==> src/rtl/uart_rx_frame_ctrl.sv <==
// uart_rx_frame_ctrl
//   Sequences the UART receiver's byte strobes into checked packets:
//   SYNC_BYTE, length (1..MAX_LEN), payload, 8-bit additive checksum.
//   The checksum covers the length byte and the payload.
//   A good frame is held until the consumer handshakes it. During that
//   time the payload can be read at random addresses.
//
// Ports
//   clk, rst_n           single clock, asynchronous active-low reset
//   i_rx_dv, i_rx_byte   one-cycle byte strobe and data from the receiver
//   o_frame_valid        stored frame available (HOLD state)
//   i_frame_ready        consumer accepts the stored frame
//   o_frame_len          payload length of the stored frame (0 when none held)
//   i_rd_addr, o_rd_data combinational payload read; 0 beyond o_frame_len
//   o_err, o_err_code    one-cycle error pulse:
//                        0 overrun, 1 bad length, 2 bad checksum, 3 timeout
//   o_busy               high whenever the controller is not IDLE
module uart_rx_frame_ctrl #(
  parameter int         CLKS_PER_BIT = 87,
  parameter int         MAX_LEN      = 16,
  parameter logic [7:0] SYNC_BYTE    = 8'hAA,
  parameter int         TIMEOUT_BITS = 20,
  localparam int        AW           = (MAX_LEN > 1) ? $clog2(MAX_LEN) : 1
) (
  input  logic          clk,
  input  logic          rst_n,
  input  logic          i_rx_dv,
  input  logic [7:0]    i_rx_byte,
  output logic          o_frame_valid,
  input  logic          i_frame_ready,
  output logic [7:0]    o_frame_len,
  input  logic [AW-1:0] i_rd_addr,
  output logic [7:0]    o_rd_data,
  output logic          o_err,
  output logic [1:0]    o_err_code,
  output logic          o_busy
);

  localparam int         TIMEOUT_CYC = TIMEOUT_BITS * CLKS_PER_BIT;
  localparam int         CW          = $clog2(TIMEOUT_CYC + 1);
  localparam logic [7:0] MAX_LEN_B   = 8'(MAX_LEN);

  localparam logic [1:0] ERR_OVR = 2'd0;
  localparam logic [1:0] ERR_LEN = 2'd1;
  localparam logic [1:0] ERR_CHK = 2'd2;
  localparam logic [1:0] ERR_TMO = 2'd3;

  typedef enum logic [2:0] {
    IDLE     = 3'd0,
    GET_LEN  = 3'd1,
    GET_DATA = 3'd2,
    GET_CHK  = 3'd3,
    HOLD     = 3'd4
  } state_t;

  state_t         r_state;
  logic [7:0]     r_len;
  logic [7:0]     r_frame_len;
  logic [7:0]     r_sum;
  logic [7:0]     r_idx;
  logic [CW-1:0]  r_cnt;
  logic           r_valid;
  logic           r_err;
  logic [1:0]     r_err_code;
  logic           r_busy;
  logic [7:0]     r_buf [MAX_LEN];

  logic           w_expire;
  logic           w_buf_we;

  // Expiry is ignored when a byte lands on the same edge.
  assign w_expire = (r_cnt == CW'(TIMEOUT_CYC - 1));
  assign w_buf_we = (r_state == GET_DATA) && i_rx_dv;

  always_ff @(posedge clk or negedge rst_n) begin
    if (!rst_n) begin
      r_state     <= IDLE;
      r_len       <= 8'd0;
      r_frame_len <= 8'd0;
      r_sum       <= 8'd0;
      r_idx       <= 8'd0;
      r_cnt       <= '0;
      r_valid     <= 1'b0;
      r_err       <= 1'b0;
      r_err_code  <= 2'd0;
      r_busy      <= 1'b0;
    end else begin
      r_err <= 1'b0;
      case (r_state)
        IDLE: begin
          r_sum <= 8'd0;
          r_idx <= 8'd0;
          r_cnt <= '0;
          if (i_rx_dv && (i_rx_byte == SYNC_BYTE)) begin
            r_state <= GET_LEN;
            r_busy  <= 1'b1;
          end
        end

        GET_LEN: begin
          if (i_rx_dv) begin
            r_cnt <= '0;
            if ((i_rx_byte == 8'd0) || (i_rx_byte > MAX_LEN_B)) begin
              r_err      <= 1'b1;
              r_err_code <= ERR_LEN;
              r_state    <= IDLE;
              r_busy     <= 1'b0;
            end else begin
              r_len   <= i_rx_byte;
              r_sum   <= i_rx_byte;
              r_state <= GET_DATA;
            end
          end else if (w_expire) begin
            r_err      <= 1'b1;
            r_err_code <= ERR_TMO;
            r_state    <= IDLE;
            r_busy     <= 1'b0;
          end else begin
            r_cnt <= r_cnt + CW'(1);
          end
        end

        GET_DATA: begin
          if (i_rx_dv) begin
            r_cnt <= '0;
            r_sum <= r_sum + i_rx_byte;
            r_idx <= r_idx + 8'd1;
            if (r_idx == (r_len - 8'd1))
              r_state <= GET_CHK;
          end else if (w_expire) begin
            r_err      <= 1'b1;
            r_err_code <= ERR_TMO;
            r_state    <= IDLE;
            r_busy     <= 1'b0;
          end else begin
            r_cnt <= r_cnt + CW'(1);
          end
        end

        GET_CHK: begin
          if (i_rx_dv) begin
            r_cnt <= '0;
            if (i_rx_byte == r_sum) begin
              r_state     <= HOLD;
              r_valid     <= 1'b1;
              r_frame_len <= r_len;
            end else begin
              r_err      <= 1'b1;
              r_err_code <= ERR_CHK;
              r_state    <= IDLE;
              r_busy     <= 1'b0;
            end
          end else if (w_expire) begin
            r_err      <= 1'b1;
            r_err_code <= ERR_TMO;
            r_state    <= IDLE;
            r_busy     <= 1'b0;
          end else begin
            r_cnt <= r_cnt + CW'(1);
          end
        end

        HOLD: begin
          // No room for a second frame: any byte now is lost, even on
          // the handshake edge.
          if (i_rx_dv) begin
            r_err      <= 1'b1;
            r_err_code <= ERR_OVR;
          end
          if (i_frame_ready) begin
            r_state     <= IDLE;
            r_valid     <= 1'b0;
            r_frame_len <= 8'd0;
            r_busy      <= 1'b0;
          end
        end

        default: begin
          r_state <= IDLE;
          r_valid <= 1'b0;
          r_busy  <= 1'b0;
        end
      endcase
    end
  end

  // Payload store: not reset, only written while collecting, so it is
  // frozen in HOLD.
  always_ff @(posedge clk) begin
    if (w_buf_we)
      r_buf[r_idx[AW-1:0]] <= i_rx_byte;
  end

  assign o_frame_valid = r_valid;
  assign o_frame_len   = r_frame_len;
  assign o_err         = r_err;
  assign o_err_code    = r_err_code;
  assign o_busy        = r_busy;
  assign o_rd_data     = (8'(i_rd_addr) < r_frame_len) ? r_buf[i_rd_addr] : 8'h00;

endmodule

==> config.mk <==
export PLATFORM = ihp-sg13g2
export DESIGN_NAME = uart_rx_frame_ctrl
export DESIGN_NICKNAME = d
export VERILOG_FILES = /design/src/rtl/uart_rx_frame_ctrl.sv
export SDC_FILE = /design/constraint.sdc
export NUM_CORES = 1
export LEC_CHECK = 0
export BUFFER_PORTS_ARGS = -buffer_cell sg13g2_buf_4
export CORE_MARGIN = 20
export CORE_UTILIZATION = 55
export CTS_BUF_LIST = sg13g2_buf_16
export DETAILED_ROUTE_END_ITERATION = 7
export GPL_ROUTABILITY_DRIVEN = 0
export PLACE_DENSITY = 0.77
export SLEW_MARGIN = 15
export SYNTH_ARGS = -nofsm -noshare
export SYNTH_HDL_FRONTEND = slang
export SYNTH_SLANG_ARGS = --single-unit
export TNS_END_PERCENT = 10
==> constraint.sdc <==
create_clock -name clk -period 1.4 [get_ports clk]
set_clock_uncertainty 0.1 [all_clocks]
set_input_delay 0.07 -clock clk [delete_from_list [all_inputs] [get_ports clk]]
set_output_delay 0.07 -clock clk [all_outputs]
set_load 0.02 [all_outputs]
* After elaboration in Yosys (flattened, before gate mapping)
Memories as Yosys holds them, arrays and structs flattened. Index checks and enable logic that the tools add are counted.
Storage, ports and cells: ROM bits 0, memories kept 1, output and inout port bits 21, memory bits (writable) 128, bits in registers 51, latch bits 0, input bits 16, logic and storage cells 115
Cells by class: $mul 0, bitwise gates (word level) 2, div/mod/pow operators 0, equality and inequality tests 21, mux-type cells 54, $lt $le $gt $ge 2, shift-type cells 0, $add $sub $neg 4, reductions and logical operators 21
Memories:
- r_buf | words 16, bits a word 8, rd ports 1, clocked after memory_dff 0, wr ports 1, RTL line 66 | logic [7:0] r_buf [MAX_LEN];
Operator list (count):
- two-way mux 8 bit | 8
- case mux 8 bit (2 select lines) | 2
- two-way mux 3 bit | 8
- case mux 8 bit (3 select lines) | 1
- two-way mux 11 bit | 2
- case mux 11 bit (2 select lines) | 1
- two-way mux 1 bit | 19
- inequality test 2 bit (second input constant) | 9
- equality test 8 bit | 2
- two-way mux 2 bit | 8
- case mux 3 bit (5 select lines) | 1
- AND reduction 4 bit | 3
- adder 11 x 1 -> 11 bit (second input constant) | 1
- equality test 11 bit (second input constant) | 1
- AND reduction 5 bit | 2
- inequality test 3 bit (second input constant) | 3
- adder 8 x 1 -> 8 bit (second input constant) | 1
- adder 8 bit | 1
- equality test 8 bit (second input constant) | 1
- greater-than comparator 8 x 5 -> 1 bit (second input constant) | 1
- logical NOT 8 bit | 1
- less-than comparator 4 x 8 -> 1 bit | 1
- case mux 2 bit (4 select lines) | 1
- subtractor 8 x 1 -> 8 bit (second input constant) | 1
- other kinds (17) | 25

* Depth between registers and ports, before layout
Gate-level depths: netlist of the first run.
word-level depth 5, depth in mapped cells 11, gate-level depth less buffers 7

* Worst setup path after synthesis of the first run
Ideal clock, no wire load.
kind register to register, start register r_state[1], end memory r_buf[13][6], arrival 1.306 ns, clock period less this slack 1.529 ns, slack -0.129 ns, path buffers 4, setup time 0.122 ns, data required time 1.178 ns, cell stages (with the launch flop) 11, cell sequence dfrbpq_1 -> buf_16 -> nor2b_2 -> buf_8 -> and2_2 -> buf_8 -> nand2_2 -> nor3_2 -> nor2b_2 -> buf_8 -> mux2_1
Between the ends: word-level cells in the longest chain between the ends 4
Ends and longest elaborated chain:
- from (decl) | RTL line 56 | state_t r_state;
- from (signal assigned) | RTL line 77 | r_state <= IDLE;
- from (signal assigned) | RTL line 95 | r_state <= GET_LEN;
- from (signal assigned) | RTL line 106 | r_state <= IDLE;
- equality test 3 x 2 -> 1 bit | RTL line 73 | assign w_buf_we = (r_state == GET_DATA) && i_rx_dv;
- logical AND 1 bit | RTL line 73
- two-way mux 1 bit | RTL line 190 | if (w_buf_we)
- two-way mux 1 bit (not written as such) | RTL line 191 | r_buf[r_idx[AW-1:0]] <= i_rx_byte;
- to (decl) | RTL line 66
No other way between the ends.

* Worst setup path in the final report of the first run
start register r_frame_len[0], in the netlist o_frame_len[0], end output o_rd_data[5]
Between the ends: word-level cells in the longest chain between the ends 2
Ends and longest elaborated chain:
- from (decl) | RTL line 58 | logic [7:0] r_frame_len;
- from (signal assigned) | RTL line 146 | r_frame_len <= r_len;
- less-than comparator 4 x 8 -> 1 bit | RTL line 199 | assign o_rd_data = (8'(i_rd_addr) < r_frame_len) ? r_buf[i_rd_addr] : 8'h00;
- two-way mux 8 bit | RTL line 199
- to (decl) | RTL line 33 | output logic [7:0] o_rd_data,
No other way between the ends.

==> results of run 1 <==
-- per-layer routing --
layer	global-route usage, %	routed length [um]
Metal5	0	13
Metal4	0.248	1340
Metal3	15.1	14300
Metal2	23.4	16900
-- per-stage QoR --
step,instance area [sq um],setup TNS (ns),worst slack [ns],utilization [%],power [mW]
6_report,21600,-0.365,-0.0413,72.2,16.3
2_1_floorplan,17900,-2.13,-0.115,-,8.71
3_3_place_gp,18900,-0.245,-0.0368,63.1,9.10
4_1_cts,21300,-0.617,-0.0801,71.4,16.2
5_1_grt,21600,-4.98,-0.143,72.2,16.7
3_5_place_dp,18900,-0.723,-0.0844,63.1,9.13
-- worst reg2reg max path, stage delays in order, from the launching register on --
cell      delay (ns)
dfrbpq_2        0.22
nor2b_2         0.12
and2_2          0.12
nand2_2         0.10
nor2_2          0.08
and2_2          0.14
nand2_1         0.09
buf_1           0.15
mux2_1          0.18
-- path summary, 6_finish.rpt --
kind                                     start      endpoint  slack, ns  cells past startpoint
worst max-delay path            o_frame_len[0]  o_rd_data[5]      -0.04                      8
max in group asynchronous                rst_n      r_sum[4]       0.99                      2
worst min register to register     r_buf[4][0]   r_buf[4][0]       0.18                      2
min in group asynchronous                rst_n      r_idx[7]       0.03                      2
worst max register to register      r_state[1]   r_buf[2][5]      -0.02                      8
worst min-delay path              i_rx_byte[6]      r_sum[7]       0.02                      4
-- power by group --
group          switching (mW)  total [mW]  internal, mW
Combinational           0.930        1.73         0.803
Clock                    1.99        7.09          5.10
Sequential              0.135        7.48          7.34
-- sequential cells by signal (all words and copies together), names as in the netlist, 2 cells and up --
signal / cells
o_err_code: 2
o_frame_len: 8
r_buf: 128
r_cnt: 11
r_idx: 8
r_len: 8
r_state: 3
r_sum: 8
-- kinds of logic (layout without fill, tap and decap cells) --
logic type,after synthesis,after routing
and+or+nand+nor,229,229
xor gates and xnor gates,19,19
AOI/OAI and AO/OA,117,117
buffers and inverters,102,284
muxes,161,161
DFF,179,179
other,1,128
-- placed cells by master, fill, tap and decap left out, types with 3 or more instances in the layout --
cell           instances
a21oi_1               28
xor2_1                10
buf_16                49
nor2_1                29
nand2_2                9
a21o_1                 8
nor3_2                 5
buf_4                 42
tiehi                128
nand4_1               11
nor4_2                 5
mux4_1                40
buf_2                 22
and2_2                 3
nand3_1               15
dfrbpq_1             175
nand2b_1              13
a22oi_1                6
nor2b_1               22
xnor2_1                9
and2_1                 7
or4_1                  3
inv_2                  4
nand2_1               56
o21ai_1               70
buf_1                115
inv_1                 29
nor3_1                13
nor2b_2                7
nor2_2                 4
mux2_1               121
nand3b_1               3
buf_8                 18
dfrbpq_2               4
and3_1                 5
nor4_1                 4
or2_1                  8
dlygate4sd3_1          4
-- layout make-up --
| cell class | count | area, sq um |
|---|---|---|
| sequential | 179 | 8780 |
| tie | 128 | 929 |
| fill | 1164 | 8310 |
| clock buffer | 49 | 2220 |
| clock inverter | 14 | 76.2 |
| multi-input combinational | 526 | 7310 |
| timing repair buffer | 202 | 2150 |
| inverter | 19 | 111 |
-- timing repair --
item	CTS	global route
setup endpoints to repair	52	151
hold buffers	5	0
gates resized for setup	18	36
pin swaps	8	16
setup buffers	1	11
endpoints found under the hold margin	8	0
==> flow_metrics.tcl, run 1 <==
set metrics [dict create \
    drc 0 \
    cts-buffers-inserted 49 \
    violations "fanout limit, setup timing" \
    clock-root-buffer "buf_16" \
    ant_nets 0 \
    finalCritPeriodShare_pct 103 \
    die_y_um 216 \
    io_buffer_count 36 \
    wl_um 32600 \
    cts_tree "built" \
    num_vias 6872 \
    p_per_area_mw_per_mm2 756 \
    n_antenna_cell 0 \
    outcome "finished, violations left" \
    path_max_fanout 8 \
    syn_area_per_cell_sq_um 21.1 \
    overflow 0 \
    netlist_instances 808 \
    synthMuxAreaShare_pct 21.9 \
    nWellTaps 0 \
    setup_viol 19 \
    crit_family "compound AO/OA/AOI/OAI gates" \
    synthSimpleGateAreaFrac_pct 12.2 \
    max_cap_viol_count 0 \
    grt_pass1_wl_um 49900 \
    antenna_found_initial 0 \
    synth_compound_area_share_pct 6.56 \
    slowest_delay_ns 0.22 \
    synthFlopType "dfrbpq_1" \
    slew_headroom_pct 89.2 \
    hold_slack_ns 0.0204 \
    critical_path_class "reg -> out" \
    h-tree-depth 5 \
    yosys_warnings 1 \
    instances_no_fill 1117 \
    clock-sinks 179 \
    cts_buffer_depth 3 \
    path_cells "nand2b_2, a21oi_2, o21ai_1, a21oi_1, o21ai_1, and2_2, nor2b_2, buf_8" \
    dieArea_sq_mm 0.0466 \
    track_usage_pct 9.46 \
    fanout_violations 1 \
    ios 37 \
    fp.coreArea_sq_mm 0.0299 \
    end_kind "output pin" \
    cp.required_ns 1.23 \
    synth_xor_area_share_pct 1.62 \
    std_cell_rows 45 \
    clk_latency_ns 0.29 \
    synth_comb_area_leader "multiplexers" \
    synth_area_leader_cell "dfrbpq_1" \
    fin_ws_ns -0.0413 \
    vdd_drop_max_mv 21.0 \
    dr.pass1.iters 4 \
    slew_viol_final 0 \
    cts.clk_slew.worst_paths_ns 0.02 \
    arrival_ns 1.27 \
    netlist_area_sq_mm 0.0170 \
    dpl.hpwl_um 23000 \
    finalHoldViolations 0 \
    drtIter0Drc 351 \
    synth.top_cell.area_share_pct 51.5 \
    final_nets 1121 \
    placed_cells 1038 \
    synth_common_cells "dfrbpq_1, mux2_1, o21ai_1" \
    area_growth_pct 26.8 \
    drive_gt1_share_pct 15.9 \
    die_w_um 216 \
    fin_crit_ns 1.44 \
    yosysSeqAreaShare_pct 51.5 \
    synth.most_common_cell "dfrbpq_1" \
    synthTopCellsByArea "dfrbpq_1, mux2_1, mux4_1, o21ai_1, nand2_1" \
    p_leak_nw 714 \
    rsz0062_at_grt "true" \
    worst_pin_slew_ns 0.270 \
    grt_max_degree 17 \
    hold_path.class "in -> reg" \
    synth_cell_types 40 \
    vias_per_cell 6.15 \
    path_common_cell "o21ai_1" \
    start_kind "flip-flop" \
    crit_buf_inv 1 \
    initial_utilization_pct 56.9 \
    grt_pass1_vias 7113 \
    cp_slowest_cell "and2_2" \
    post_drt_wl_per_cell_um 29.2 \
    fmax_mhz 694 \
    ys_seq_elements 179 \
]
Power figures use the tool's default switching activity.
==> run 2, diff against run 1 <==
--- a/config.mk
+++ b/config.mk
@@ -6,7 +6,6 @@
 export NUM_CORES = 1
 export LEC_CHECK = 0
 export BUFFER_PORTS_ARGS = -buffer_cell sg13g2_buf_4
-export CORE_MARGIN = 20
 export CORE_UTILIZATION = 55
 export CTS_BUF_LIST = sg13g2_buf_16
 export DETAILED_ROUTE_END_ITERATION = 7
==> run 2 against run 1 <==
The run still ends with fanout limit, setup timing unresolved. Largest power group unchanged. Sequential cell count is the same. Sequential share of layout area grew 0.058 points. Via count fell by 0.42%. Die area down 4.6%. Fmax decreased by 0.73%. Critical path type is now reg -> reg. Routed wire length fell by 2.3%. Final cell count about the same. Combinational power grew 3%. Non-clock buffer count decreased by 1.
==> flow_metrics.tcl, run 2 (synthesized netlist as in run 1, its figures left out) <==
set metrics [dict create \
    clk_latency_ns 0.29 \
    finalHoldViolations 0 \
    crit_start "r_sum[0]" \
    wl_um 31800 \
    area_growth_pct 26.7 \
    top_usage_layer "Metal2" \
    end_kind "flip-flop" \
    final_cell_mix "dfrbpq_1, tiehi, mux2_1, buf_1, o21ai_1" \
    slew_viol_final 0 \
    nWellTaps 0 \
    antenna_found_initial 0 \
    clock-root-buffer "buf_16" \
    cts_tree "built" \
    hold_path.class "in -> reg" \
    rsz0062_at_grt "true" \
    dr.pass1.iters 5 \
    io_buffer_count 36 \
    fp.coreArea_sq_mm 0.0305 \
    dpl_cell_area_sq_mm 0.0188 \
    metal4_usage_pct 0.219 \
    vdd_drop_max_mv 11.5 \
    instances_no_fill 1116 \
    dpl.hpwl_um 22000 \
    r2r-start "r_sum[0]" \
    grt_util_metal3_pct 14.3 \
    final_common_cell "dfrbpq_1" \
    grt_max_degree 17 \
    fin_area_sq_mm 0.0216 \
    clock-sinks 179 \
    p_leak_nw 734 \
    track_usage_pct 9.58 \
    p_per_area_mw_per_mm2 757 \
    drive_gt1_share_pct 15.8 \
    n_antenna_cell 0 \
    preCtsSetupSlack_ns -0.0347 \
    num_vias 6843 \
    overflow 0 \
    violations "fanout limit, setup timing" \
    grt_pass1_wl_um 49200 \
    max_cap_viol_count 0 \
    die_y_um 211 \
    ant_nets 0 \
    h-tree-depth 5 \
    slew_headroom_pct 86.1 \
    worst_pin_slew_ns 0.348 \
    path_max_fanout 5 \
    fmax_mhz 689 \
    cts.clk_slew.worst_paths_ns 0.02 \
    finalCritPeriodShare_pct 104 \
    drtIter0Drc 382 \
    arrival_ns 1.51 \
    post_drt_wl_per_cell_um 28.5 \
    std_cell_rows 46 \
    dieArea_sq_mm 0.0445 \
    fin_ws_ns -0.0519 \
    cts_buffer_depth 3 \
    final_nets 1120 \
    fin_crit_ns 1.45 \
    initial_utilization_pct 55.8 \
    ios 37 \
    placed_cells 1030 \
    die_w_um 211 \
    setup_viol 4 \
    start_kind "flip-flop" \
    fanout_violations 1 \
    hold_slack_ns 0.0133 \
    vias_per_cell 6.13 \
    grt.metal2_usage_pct 25.0 \
    cts-buffers-inserted 49 \
    largest_reg_flops 128 \
    hp-start "i_rx_byte[2]" \
    critical_path_class "reg -> reg" \
    drc 0 \
    grt_pass1_vias 7134 \
    finalPower_mw 16.3 \
    cp.required_ns 1.46 \
    outcome "finished, violations left" \
]
## run 2: cell types whose count changed in the layout (fill, tap and decap cells not counted), moves of 2 or more
cell / delta
inv_2: -2
buf_8: -7
inv_1: +2
dlygate4sd3_1: +3
dfrbpq_2: +4
buf_4: +7
buf_2: -6
nor2b_1: -6
dfrbpq_1: -4
nor2b_2: +6
## run 2: power by group
group	switching [mW]	internal [mW]
Clock	1.97	5.10
Sequential	0.128	7.34
Combinational	0.943	0.847
Total	3.04	13.3
## run 2: per-stage QoR
| step | utilization [%] | setup TNS (ns) |
|---|---|---|
| 2_1_floorplan | - | -2.13 |
| 3_3_place_gp | 61.7 | 0 |
| 3_5_place_dp | 61.7 | -0.108 |
| 4_1_cts | 69.8 | -0.679 |
| 5_1_grt | 70.8 | -1.48 |
| 6_report | 70.8 | -0.0786 |
## run 2: cell type report
type	instances	area (sq um)
clock inverter	14	76.2
tie	128	929
fill	1282	8910
inverter	19	107
clock buffer	49	2220
multi-input combinational	526	7310
sequential	179	8780
timing repair buffer	201	2130
## run 2: layer usage
layer	wire length, um	up-vias
Metal5	29	-
Metal2	17800	3174
Metal3	13000	156
Metal1	-	3510
Metal4	951	3
## run 2: critical path, stage by stage (launching register included)
cell,delay [ns]
dfrbpq_2,0.20
a21o_1,0.13
a221oi_1,0.21
buf_2,0.14
o21ai_1,0.08
nand4_1,0.08
nand3_1,0.13
a221oi_1,0.18
o21ai_1,0.08
## run 2: final timing paths
path                       cells after the start             end  slack (ns)
min in group asynchronous                      2        r_cnt[9]        0.26
min                                            3        r_len[2]        0.01
max reg2reg                                    8        r_sum[6]       -0.05
max in group asynchronous                      4  o_frame_len[1]        0.49
max                                            8        r_sum[6]       -0.05
min reg2reg                                    2     r_buf[4][6]        0.18
## run 2: repair_timing
| item | 4_1_cts | 5_1_grt |
|---|---|---|
| gates resized for setup | 10 | 38 |
| hold buffers | 8 | 0 |
| setup endpoints to repair | 28 | 101 |
| setup buffers | 1 | 14 |
| endpoints found under the hold margin | 14 | 0 |
| pin swaps | 7 | 25 |
==> run 3, diff against run 2 <==
--- a/config.mk
+++ b/config.mk
@@ -11,6 +11,7 @@
 export DETAILED_ROUTE_END_ITERATION = 7
 export GPL_ROUTABILITY_DRIVEN = 0
 export PLACE_DENSITY = 0.77
+export SKIP_CTS_REPAIR_TIMING = 1
 export SLEW_MARGIN = 15
 export SYNTH_ARGS = -nofsm -noshare
 export SYNTH_HDL_FRONTEND = slang
==> run 3 against run 2 <==
The flow still finishes with violations (fanout limit, setup timing). Final cell count is 1.1% lower. Combinational power is 3% lower. Non-clock buffer count is 12 lower. Global-route usage is 0.061 points lower. Worst hold slack better by 0.0019 ns. Critical path depth stayed put. Sequential power hardly changed. Register-to-register slack better by 0.02 ns. Sequential cell count stayed put. Critical endpoint is now o_rd_data[4]. Highest routed layer is now Metal4.
==> flow_metrics.tcl, run 3 (synthesized netlist as in run 1, its figures left out) <==
set metrics [dict create \
    outcome "finished, violations left" \
    violations "fanout limit, setup timing" \
    n_antenna_cell 0 \
    std_cell_rows 46 \
    p_per_area_mw_per_mm2 762 \
    final_common_cell "dfrbpq_1" \
    rsz0062_at_grt "true" \
    die_y_um 211 \
    antenna_found_initial 0 \
    cts-buffers-inserted 49 \
    clk_latency_ns 0.29 \
    dpl_cell_area_sq_mm 0.0188 \
    area_growth_pct 25.6 \
    max_cap_viol_count 0 \
    cp.required_ns 1.23 \
    fanout_violations 1 \
    largest_reg_flops 128 \
    worst_pin_slew_ns 0.324 \
    track_usage_pct 9.52 \
    io_buffer_count 36 \
    drtIter0Drc 405 \
    end_kind "output pin" \
    hold_slack_ns 0.0152 \
    die_w_um 211 \
    nWellTaps 0 \
    clock-sinks 179 \
    fin_area_sq_mm 0.0214 \
    dpl.hpwl_um 22000 \
    path_max_fanout 8 \
    overflow 0 \
    final_cell_mix "dfrbpq_1, tiehi, mux2_1, buf_1, o21ai_1" \
    fin_crit_ns 1.47 \
    setup_viol 10 \
    finalCritPeriodShare_pct 105 \
    finalHoldViolations 0 \
    ios 37 \
    slew_viol_final 0 \
    drc 0 \
    dr.pass1.iters 5 \
    grt_max_degree 17 \
    fill_cells 1289 \
    initial_utilization_pct 55.8 \
    grt_pass1_wl_um 48900 \
    ant_nets 0 \
    fin_ws_ns -0.0654 \
    wl_um 31700 \
    p_leak_nw 742 \
    vias_per_cell 6.14 \
    dieArea_sq_mm 0.0445 \
    final_nets 1108 \
    critical_path_class "reg -> out" \
    fp.coreArea_sq_mm 0.0305 \
    fmax_mhz 682 \
    slew_headroom_pct 87.1 \
    cts_buffer_depth 3 \
    vdd_drop_max_mv 9.72 \
    num_vias 6783 \
    cts_tree "built" \
    grt_pass1_vias 7082 \
    drive_gt1_share_pct 15.4 \
    finalPower_mw 16.3 \
    h-tree-depth 5 \
    start_kind "flip-flop" \
    cts.clk_slew.worst_paths_ns 0.02 \
    hold_path.class "in -> reg" \
    arrival_ns 1.30 \
    post_drt_wl_per_cell_um 28.7 \
    clock-root-buffer "buf_16" \
]
-- run 3: cell type report --
cell class              count  area, sq um  share of cell area (%)
clock buffers              49         2220                    10.4
clock inverters            14         76.2                   0.357
inverters                  19          107                   0.501
multi-input cells         526         7300                    34.2
flip-flops and latches    179         8780                    41.1
tie cells                 128          929                    4.35
repair buffers            189         1950                    9.14
-- run 3: power by group --
group | switching [mW] | internal, mW
combinational | 0.933 | 0.807
sequential | 0.127 | 7.34
clock | 1.98 | 5.10
total | 3.04 | 13.2
-- run 3: layer usage --
metal	routed length [um]	share of wire (%)	GRT usage (%)
Metal2	17600	55	24.8
Metal3	13100	41	14.3
Metal4	1020	3.2	0.169
Metal5	0	0	0
-- run 3: metrics by stage --
| stage | setup slack [ns] | std cells | TNS (ns) | utilization (%) |
|---|---|---|---|---|
| 5_1_grt | -0.164 | 1104 | -1.68 | 70.1 |
| 4_1_cts | -0.212 | 1093 | -1.85 | 69.2 |
| 3_3_place_gp | 0.00325 | 1030 | 0 | 61.7 |
| 2_1_floorplan | -0.115 | 935 | -2.13 | - |
| 6_report | -0.0654 | 1104 | -0.453 | 70.1 |
| 3_5_place_dp | -0.0347 | 1030 | -0.108 | 61.7 |
-- run 3: final timing paths --
| check | from | depth (start not counted) | end | slack (ns) |
|---|---|---|---|---|
| setup / recovery | o_frame_len[0] | 8 | o_rd_data[4] | -0.07 |
| hold / removal | i_rx_byte[4] | 4 | r_sum[4] | 0.02 |
| setup reg to reg | r_sum[0] | 7 | r_sum[6] | -0.03 |
| hold reg to reg | r_buf[4][6] | 2 | r_buf[4][6] | 0.18 |
| max in group asynchronous | rst_n | 4 | o_frame_len[1] | 0.49 |
| min in group asynchronous | rst_n | 2 | r_cnt[9] | 0.26 |
-- run 3: worst max-delay path: stages (launching register included) --
cell	delay, ns
dfrbpq_2	0.18
nand2b_1	0.10
a21oi_2	0.08
o21ai_1	0.08
a21oi_1	0.11
o21ai_1	0.08
and2_2	0.18
nor2b_1	0.09
buf_4	0.12
